[src/rtl/if_fetch_unit.sv]
// IF stage: owns the PC, issues imem requests, presents {PC+4, instr} to IF/ID; result registered one cycle after imem_ready.
// Backpressure: a stall parks at most one word in the skid and drops imem_req; redirect drains any outstanding request first.
module if_fetch_unit #(
   parameter logic [31:0] RESET_PC = 32'h0000_0000
) (
   input  logic        clk,
   input  logic        rst,
   input  logic        stall,
   input  logic        redirect,
   input  logic [31:0] redirect_pc,
   output logic        imem_req,
   output logic [31:0] imem_addr,
   input  logic        imem_ready,
   input  logic [31:0] imem_rdata,
   output logic [31:0] PC_out,
   output logic [31:0] instruction_out,
   output logic        valid_out
);

   typedef enum logic [1:0] {FETCH, HOLD, DRAIN} state_t;

   state_t      state, state_nxt;
   logic [31:0] pc, pc_nxt;
   logic [31:0] pend_pc, pend_pc_nxt;
   logic [31:0] skid_pc4, skid_pc4_nxt;
   logic [31:0] skid_instr, skid_instr_nxt;
   logic        valid_nxt;
   logic [31:0] pc_out_nxt;
   logic [31:0] instr_nxt;
   logic        consume;
   logic        out_free;
   logic [31:0] pc_plus4;

   assign consume  = valid_out & ~stall;
   assign out_free = ~valid_out | consume;
   assign pc_plus4 = pc + 32'd4;

   // pc is left untouched during DRAIN, so it always names the in-flight request.
   assign imem_addr = pc;
   assign imem_req  = ~rst & (state != HOLD);

   always_ff @(posedge clk) begin
      if (rst) begin
         state           <= FETCH;
         pc              <= RESET_PC;
         pend_pc         <= 32'd0;
         skid_pc4        <= 32'd0;
         skid_instr      <= 32'd0;
         valid_out       <= 1'b0;
         PC_out          <= 32'd0;
         instruction_out <= 32'd0;
      end else begin
         state           <= state_nxt;
         pc              <= pc_nxt;
         pend_pc         <= pend_pc_nxt;
         skid_pc4        <= skid_pc4_nxt;
         skid_instr      <= skid_instr_nxt;
         valid_out       <= valid_nxt;
         PC_out          <= pc_out_nxt;
         instruction_out <= instr_nxt;
      end
   end

   always_comb begin
      state_nxt      = state;
      pc_nxt         = pc;
      pend_pc_nxt    = pend_pc;
      skid_pc4_nxt   = skid_pc4;
      skid_instr_nxt = skid_instr;
      valid_nxt      = valid_out;
      pc_out_nxt     = PC_out;
      instr_nxt      = instruction_out;

      if (redirect) begin
         valid_nxt  = 1'b0;
         pc_out_nxt = 32'd0;
         instr_nxt  = 32'd0;
         case (state)
            FETCH: begin
               if (imem_ready) begin
                  pc_nxt = redirect_pc;
               end else begin
                  pend_pc_nxt = redirect_pc;
                  state_nxt   = DRAIN;
               end
            end
            DRAIN: begin
               pend_pc_nxt = redirect_pc;
               if (imem_ready) begin
                  pc_nxt    = redirect_pc;
                  state_nxt = FETCH;
               end
            end
            HOLD: begin
               pc_nxt    = redirect_pc;
               state_nxt = FETCH;
            end
            default: state_nxt = FETCH;
         endcase
      end else begin
         if (consume) begin
            valid_nxt = 1'b0;
         end
         case (state)
            FETCH: begin
               if (imem_ready) begin
                  pc_nxt = pc_plus4;
                  if (out_free) begin
                     valid_nxt  = 1'b1;
                     pc_out_nxt = pc_plus4;
                     instr_nxt  = imem_rdata;
                  end else begin
                     skid_pc4_nxt   = pc_plus4;
                     skid_instr_nxt = imem_rdata;
                     state_nxt      = HOLD;
                  end
               end
            end
            HOLD: begin
               if (consume) begin
                  valid_nxt  = 1'b1;
                  pc_out_nxt = skid_pc4;
                  instr_nxt  = skid_instr;
                  state_nxt  = FETCH;
               end
            end
            DRAIN: begin
               // Returning data belongs to the abandoned path and is discarded.
               if (imem_ready) begin
                  pc_nxt    = pend_pc;
                  state_nxt = FETCH;
               end
            end
            default: state_nxt = FETCH;
         endcase
      end
   end

endmodule

[config.mk]
export PLATFORM = ihp-sg13g2
export DESIGN_NAME = if_fetch_unit
export DESIGN_NICKNAME = d
export VERILOG_FILES = /design/src/rtl/if_fetch_unit.sv
export SDC_FILE = /design/constraint.sdc
export NUM_CORES = 1
export LEC_CHECK = 0
export BUFFER_PORTS_ARGS = -buffer_cell sg13g2_buf_2
export CORE_MARGIN = 20
export CORE_UTILIZATION = 62
export DETAILED_ROUTE_END_ITERATION = 16
export GPL_TIMING_DRIVEN = 0
export PLACE_DENSITY = 0.95
export SLEW_MARGIN = 40
export SYNTH_ARGS = -nofsm -noshare
export SYNTH_HDL_FRONTEND = slang
export SYNTH_SLANG_ARGS = --single-unit
[constraint.sdc]
create_clock -name clk -period 4.1 [get_ports clk]
set_input_delay 0.82 -clock clk [delete_from_list [all_inputs] [get_ports clk]]
set_output_delay 0.82 -clock clk [all_outputs]
set_load 0.02 [all_outputs]
==> results_dict.tcl, run 1 <==
set metrics [dict create \
    diodes 0 \
    maxSlewViolCount 0 \
    route.metal4.wl_mm 8.992 \
    ir_drop_v 0.006083 \
    fillers 1051 \
    ys_seq_area_frac 0.5013 \
    min_period_ns 2.872 \
    root_buffer "buf_8" \
    die_y_um 215.3 \
    path_cells "buf_2 -> buf_1 -> nor2b_1 -> buf_1 -> buf_1 -> buf_1 -> buf_1 -> buf_1 -> nor2_1 -> buf_2" \
    ios 167 \
    crit_buf_inv 8 \
    switchingPower_mw 0.9373 \
    relSlewSlack 0.7812 \
    grt_max_degree 17 \
    violations "max-fanout violations" \
    critPathTopFamily "buffers and inverters" \
    synth_area_leaders "dfrbpq_1 (50%), a21oi_1 (7.0%), nand2_1 (6.8%), nor2_1 (5.6%), nor3_1 (4.4%)" \
    cts_buffers 49 \
    worstSetupPathType "reg -> out" \
    worst-path-max-fanout 8 \
    p_leak_nw 527.5 \
    wire_per_inst_um 33.51 \
    clk_pin_slew_ns 0.03 \
    antenna_found_initial 0 \
    syn2layout_area_growth_pct 26.67 \
    cp-start-kind "flip-flop" \
    portBuffers 163 \
    hold_buffers 0 \
    clockPowerShare 0.364 \
    yosys.area.top_type_share 0.5013 \
    max_freq_ghz 0.3482 \
    die_x_um 215.3 \
    finalSetupTns_ns 0 \
    synth-main-ff-cell "dfrbpq_1" \
    drt_wl_total_mm 58.55 \
    switching_share 0.1915 \
    rsz0062_at_grt "no" \
    synth-simple-area-share 0.2600 \
    power_frac_comb 0.087 \
    placed_cells 1695 \
    critPathRequiredTime_ns 3.28 \
    ant_nets 0 \
    fp.dieArea_um2 46360 \
    status "complete, but fails checks" \
    avgViaCountPerCell 6.847 \
    initialDrtViolationCount 1288 \
    drtPass1Iterations 5 \
    gp_congestion 0.5329 \
    synthMuxAreaShare 0.03714 \
    cp-end-kind "output pin" \
    hpwl_mm 40.90 \
    cp_slowest_cell "buf_1" \
    synth_comb_area_leader "simple AND/OR/NAND/NOR gates" \
    path_common_cell "buf_1" \
    synth_most_common_cell "dfrbpq_1" \
    synth_compound_area_frac 0.1258 \
    cap_violations 0 \
    synth-xor-area-share 0.01371 \
    yosysWarnings 1 \
    synth_area_per_cell_um2 15.31 \
    grt_usage 0.1658 \
    syn_inst 1245 \
    r2r_setup_slack_ns 2.13 \
    worst_slack_ns 1.228 \
    drc 0 \
    htree_levels 5 \
    dp_worst_setup_slack_ns 1.391 \
    skew_ns 0.009478 \
    rows 45 \
    core_area_um2 29720 \
    cts_setup_buffers 0 \
    cts.sinks 195 \
    syn-cell-area_um2 19050 \
    route.metal3.wl_mm 23.72 \
    instances_no_fill 1747 \
    hp-class "reg -> reg" \
    initial_core_util 0.6411 \
    internal_power_mw 3.956 \
    tritoncts "done" \
    synth_cell_types 30 \
    grt_pass1_wl_mm 85.20 \
    metal2Wirelength_mm 25.34 \
    cp_slowest_stage_delay_ns 0.26 \
    grt_pass1_vias 11281 \
    cts_max_path_buffers 3 \
    well_tap_count 0 \
    worst_pin_slew_ns 0.5487 \
    finalCritPeriodShare 0.7005 \
    drv_fanout 1 \
    pwr-share-seq 0.549 \
    finalSetupViolations 0 \
    cp.arrival_ns 2.05 \
    clk_latency_ns 0.38 \
    power_density_nw_per_um2 202.7 \
    ctsResizeCount 0 \
    yosys.area.top_type "dfrbpq_1" \
    hold_viol_final 0 \
    num-nets-final 1815 \
    netlist_top_cells_count "dfrbpq_1 (195), nand2_1 (178), a21oi_1 (148), nor2_1 (147), nor3_1 (93)" \
    synth-seq-cells 195 \
    drive_gt1_frac 0.1471 \
    num_vias 11961 \
    grt.overflow.total 0 \
]
-- cell families after synthesis --
| group | count (synthesis) |
|---|---|
| compound gates | 252 |
| other cells | 1 |
| xor+xnor | 18 |
| buf+inv | 152 |
| simple gates | 588 |
| mux | 39 |
| flops | 195 |
-- sequential cells by signal (all words and copies together), names as in the netlist --
| signal | flops |
|---|---|
| skid_pc4 | 32 |
| state | 2 |
| imem_addr | 32 |
| instruction_out | 32 |
| PC_out | 32 |
| pend_pc | 32 |
| valid_out | 1 |
| skid_instr | 32 |
-- power by group through the flow --
stage,Sequential (mW),Clock [mW],Combinational (mW)
finish,2.69,1.78,0.424
global route,2.69,1.84,0.454
CTS,2.69,1.77,0.406
detailed placement,2.71,0,0.390
global placement,2.70,0,0.359
floorplan,2.72,0,0.205
-- stage by stage --
stage | power (mW) | hold WS (ns) | utilization | instance area, um2
finish | 4.894 | 0.2839 | 0.8121 | 24140
global route | 4.989 | 0.3105 | 0.8121 | 24140
CTS | 4.860 | 0.2930 | 0.8121 | 24140
detailed placement | 3.098 | 0.2847 | 0.7610 | 22620
global placement | 3.063 | 0.2784 | 0.7383 | 21940
floorplan | 2.929 | 0.2755 | - | 20460
-- cell type report --
class	count	area, um2	area share
clock inverter	3	16.33	0.0006765
inverter	26	141.5	0.005863
tie	195	1415	0.05863
sequential	195	9553	0.3958
clock buffer	49	1504	0.06232
buffer	126	1032	0.04277
timing repair buffer	256	2154	0.08923
multi-input combinational	897	8321	0.3447
-- final timing paths --
kind / start / endpoint / cells past startpoint
worst max-delay path: state[0] / imem_req / 10
worst min-delay path: PC_out[27] / PC_out[27] / 2
worst max register to register: state[0] / instruction_out[18] / 10
worst min register to register: PC_out[27] / PC_out[27] / 2
-- placed cells by master, fill, tap and decap left out, drive strengths merged, types with 16 or more instances in the layout --
cell | synthesis | final
inv | 26 | 29
and2 | 18 | 18
nor3 | 93 | 93
nand2b | 16 | 16
tiehi | 1 | 195
dfrbpq | 195 | 195
nor2 | 147 | 147
nand2 | 178 | 178
mux2 | 39 | 39
nor4 | 24 | 24
nand4 | 19 | 19
a21oi | 148 | 148
nand3 | 49 | 49
o21ai | 79 | 79
buf | 126 | 431
-- worst min-delay path, cell delays in order, from the launching register on --
cell,delay (ns)
dfrbpq_1,0.17
nand3_1,0.04
o21ai_1,0.04
-- per-layer routing --
metal	global-route usage	part of all wire
Metal2	0.4074	0.43
Metal4	0.03705	0.15
Metal5	0.0006857	0.0084
Metal3	0.2406	0.41
Power figures use the tool's default switching activity.
==> run 2, diff against run 1 <==
- CORE_UTILIZATION: 62 -> 58
- PLACE_DENSITY: 0.95 -> 0.91
- clock period: 4.1 -> 2.8 ns (I/O delays scaled with it)
==> results_dict.tcl, run 2 (synthesis gave the netlist of run 1 again) <==
set metrics [dict create \
    switching_share 0.1854 \
    avgViaCountPerCell 6.348 \
    post-route-util 0.7508 \
    wire_per_inst_um 29.98 \
    whs_ns 0.2885 \
    clockPowerShare 0.363 \
    power_density_nw_per_um2 294.6 \
    root_buffer "buf_8" \
    worst_slack_ns 0.2397 \
    regArea_um2 9553 \
    cts_buffers 49 \
    tritoncts "done" \
    maxSlewViolCount 0 \
    violations "max-fanout violations" \
    worstSetupPathType "reg -> out" \
    initial_core_util 0.5927 \
    final_cell_mix "buf_2 (199), dfrbpq_1 (195), tiehi (195)" \
    htree_levels 5 \
    num_vias 11090 \
    rsz0062_at_grt "no" \
    rows 47 \
    final_common_cell "buf_2" \
    grt_max_degree 17 \
    metal2Wirelength_mm 24.01 \
    core_area_um2 32150 \
    hold_buffers 0 \
    cp.arrival_ns 2.00 \
    ant_nets 0 \
    drtPass1Iterations 5 \
    max_freq_ghz 0.3906 \
    worst-path-max-fanout 8 \
    initialDrtViolationCount 948 \
    status "complete, but fails checks" \
    skew_ns 0.01474 \
    hpwl_mm 40.64 \
    ios 167 \
    clk_pin_slew_ns 0.03 \
    clk_latency_ns 0.39 \
    finalSetupTns_ns 0 \
    cap_violations 0 \
    power_frac_comb 0.084 \
    gp_congestion 0.5322 \
    fp.dieArea_um2 48950 \
    finalCritPeriodShare 0.9144 \
    grt_usage 0.1417 \
    grt_pass1_vias 10658 \
    well_tap_count 0 \
    ir_drop_v 0.009864 \
    relSlewSlack 0.8345 \
    cts_max_path_buffers 3 \
    min_period_ns 2.560 \
    p_leak_nw 658.0 \
    cts_setup_buffers 0 \
    portBuffers 163 \
    top_layer_used "Metal5" \
    drc 0 \
    power.total_mw 7.111 \
    switchingPower_mw 1.319 \
    die_x_um 221.3 \
    fillers 1365 \
    num-nets-final 1815 \
    drt_wl_total_mm 52.37 \
    antenna_found_initial 0 \
    ctsResizeCount 0 \
    dp_worst_setup_slack_ns 0.4123 \
    hp-class "reg -> reg" \
    die_y_um 221.3 \
    hold_viol_final 0 \
    multi_input_area_um2 8321 \
    cp-start-kind "flip-flop" \
    internal_power_mw 5.792 \
    drv_fanout 1 \
    grt_pass1_wl_mm 77.99 \
    finalSetupViolations 0 \
    drive_gt1_frac 0.1471 \
    critPathRequiredTime_ns 2.24 \
    diodes 0 \
    route.metal4.wl_mm 5.538 \
    grt.overflow.total 0 \
    route.metal3.wl_mm 22.52 \
    worst_pin_slew_ns 0.4149 \
    cp-end-kind "output pin" \
    pwr-share-seq 0.553 \
    cts.sinks 195 \
    syn2layout_area_growth_pct 26.67 \
]
## run 2: area by class of cell
type | count | share of cell area
buffer | 126 | 0.04277
clock buffer | 49 | 0.06232
clock inverter | 3 | 0.0006765
inverter | 26 | 0.005863
multi-input combinational | 897 | 0.3447
sequential | 195 | 0.3958
tie | 195 | 0.05863
timing repair buffer | 256 | 0.08923
## run 2: critical path: stages, from the launching register on
cell,delay (ns)
dfrbpq_1,0.20
buf_2,0.10
buf_1,0.16
nor2b_1,0.13
buf_1,0.11
buf_1,0.11
buf_1,0.23
buf_1,0.17
buf_1,0.23
nor2_1,0.07
buf_2,0.11
## run 2: stage by stage
stage | cell area [um2] | std cells
floorplan | 20460 | 1439
global placement | 21940 | 1602
detailed placement | 22620 | 1695
CTS | 24140 | 1747
global route | 24140 | 1747
finish | 24140 | 1747
## run 2: final timing paths
path | depth (start not counted) | startpoint | slack, ns | endpoint
worst min register to register | 2 | PC_out[26] | 0.29 | PC_out[26]
worst min-delay path | 2 | PC_out[26] | 0.29 | PC_out[26]
worst max register to register | 11 | state[1] | 0.84 | imem_addr[26]
worst max-delay path | 10 | state[0] | 0.24 | imem_req
## run 2: power groups by stage
stage	Sequential (mW)	Combinational (mW)	Clock (mW)
floorplan	3.99	0.300	0
global placement	3.96	0.528	0
detailed placement	3.96	0.573	0
CTS	3.93	0.582	2.57
global route	3.94	0.652	2.69
finish	3.93	0.599	2.58
## run 2: per-layer routing
| layer | global-route usage | up-vias |
|---|---|---|
| Metal2 | 0.3523 | 5063 |
| Metal5 | 0.00007159 | - |
| Metal3 | 0.2156 | 769 |
| Metal1 | - | 5228 |
| Metal4 | 0.01560 | 30 |
==> run 3, diff against run 2 <==
- PLACE_DENSITY: 0.91 -> 0.83
==> results_dict.tcl, run 3 (synthesis gave the netlist of run 1 again) <==
set metrics [dict create \
    status "complete, but fails checks" \
    violations "max-fanout violations" \
    worstRegToRegCells 10 \
    clockPowerShare 0.362 \
    ir_drop_v 0.004832 \
    drtPass1Iterations 5 \
    ctsResizeCount 0 \
    grt_pass1_vias 10470 \
    clk_latency_ns 0.38 \
    crit_cells 10 \
    well_tap_count 0 \
    internal_power_mw 5.791 \
    drt_wl_total_mm 50.83 \
    finalSetupTns_ns 0 \
    cts_setup_buffers 0 \
    relSlewSlack 0.8388 \
    use_metal4 0.006984 \
    hold_viol_final 0 \
    htree_levels 5 \
    power_density_nw_per_um2 294.0 \
    min_period_ns 2.590 \
    avgViaCountPerCell 6.128 \
    diodes 0 \
    final_cell_mix "buf_2 (199), dfrbpq_1 (195), tiehi (195)" \
    grt_pass1_wl_mm 75.73 \
    rsz0062_at_grt "no" \
    grt_max_degree 17 \
    grt.busiest_layer "Metal2" \
    fp.dieArea_um2 48950 \
    path_common_cell "buf_1" \
    skew_ns 0.009563 \
    cts_buffers 49 \
    final_common_cell "buf_2" \
    max_freq_ghz 0.3862 \
    switchingPower_mw 1.304 \
    hpwl_mm 40.69 \
    critPathRequiredTime_ns 2.24 \
    maxSlewViolCount 0 \
    path_cells "buf_2 -> buf_1 -> nor2b_1 -> buf_1 -> buf_1 -> buf_1 -> buf_1 -> buf_1 -> nor2_1 -> buf_2" \
    cp.arrival_ns 2.03 \
    portBuffers 163 \
    worst-path-max-fanout 8 \
    grt_usage 0.1369 \
    num_vias 10705 \
    hp-class "reg -> reg" \
    initialDrtViolationCount 736 \
    initial_core_util 0.5927 \
    worstHoldPathCells 2 \
    clk_pin_slew_ns 0.03 \
    cts.sinks 195 \
    switching_share 0.1838 \
    die_y_um 221.3 \
    rows 47 \
    placed_cells 1695 \
    power_frac_comb 0.084 \
    drc 0 \
    cap_violations 0 \
    instances_no_fill 1747 \
    cts_max_path_buffers 3 \
    worstSetupPathType "reg -> out" \
    gp_congestion 0.5383 \
    worst_pin_slew_ns 0.4041 \
    cp_slowest_cell "buf_1" \
    die_x_um 221.3 \
    finalSetupViolations 0 \
    grt.overflow.total 0 \
    tritoncts "done" \
    wire_per_inst_um 29.09 \
    root_buffer "buf_8" \
    pwr-share-seq 0.554 \
    critPathTopFamily "buffers and inverters" \
    num-nets-final 1815 \
    p_leak_nw 635.5 \
    syn2layout_area_growth_pct 26.67 \
    cp-end-kind "output pin" \
    cp_slowest_stage_delay_ns 0.24 \
    finalCritPeriodShare 0.9248 \
    use_metal3 0.2207 \
    grt_use_metal2 0.3316 \
    cp-start-kind "flip-flop" \
    hold_buffers 0 \
    antenna_found_initial 0 \
    drive_gt1_frac 0.1471 \
    ios 167 \
    drv_fanout 1 \
    crit_buf_inv 8 \
    ant_nets 0 \
    core_area_um2 32150 \
]
==> run 3: cell counts in the layout (fill, tap and decap cells not counted) <==
No cell type changed its count.
==> run 3: worst paths after layout <==
check / start / end / slack (ns)
setup reg to reg: state[0] / instruction_out[5] / 0.78
hold reg to reg: PC_out[25] / PC_out[25] / 0.28
setup / recovery: state[0] / imem_req / 0.21
hold / removal: PC_out[25] / PC_out[25] / 0.28
==> run 3: worst reg2reg max path, stage by stage, from the launching register on <==
cell and delay (ns):
dfrbpq_1 0.19, buf_2 0.10, buf_1 0.16, nor2b_1 0.13
nor4_2 0.33, buf_2 0.20, buf_1 0.22, buf_2 0.16
buf_1 0.19, nor2_1 0.08, nor3_1 0.13
==> run 3: power by group through the flow <==
stage               logic [mW]  clock network [mW]  registers [mW]
global route             0.649                2.68            3.94
global placement         0.533                   0            3.96
finish                   0.596                2.57            3.93
floorplan                0.300                   0            3.99
CTS                      0.580                2.57            3.93
detailed placement       0.576                   0            3.96
==> run 3: final cells by class <==
type / instances / area [um2]
Tie cell: 195 / 1415
Multi-Input combinational cell: 897 / 8321
Fill cell: 1476 / 8012
Sequential cell: 195 / 9553
Buffer: 126 / 1032
Clock buffer: 49 / 1504
Clock inverter: 3 / 16.33
Timing Repair Buffer: 256 / 2154
Inverter: 26 / 141.5
==> run 3: per-layer routing <==
metal | vias up | part of all wire | routed length [um]
Metal3 | 511 | 0.45 | 23120
Metal1 | 5219 | - | -
Metal5 | - | 0.0039 | 198
Metal4 | 21 | 0.070 | 3540
Metal2 | 4954 | 0.47 | 23960
==> run 3: through the flow <==
stage	util	worst slack, ns	hold slack (ns)	power (mW)	instance area, um2
finish	0.7508	0.2105	0.2846	7.095	24140
global route	0.7508	0.02805	0.3071	7.269	24140
CTS	0.7508	0.2146	0.2934	7.078	24140
detailed placement	0.7035	0.3334	0.2849	4.540	22620
global placement	0.6825	0.7410	0.2781	4.493	21940
floorplan	-	1.128	0.2755	4.288	20460
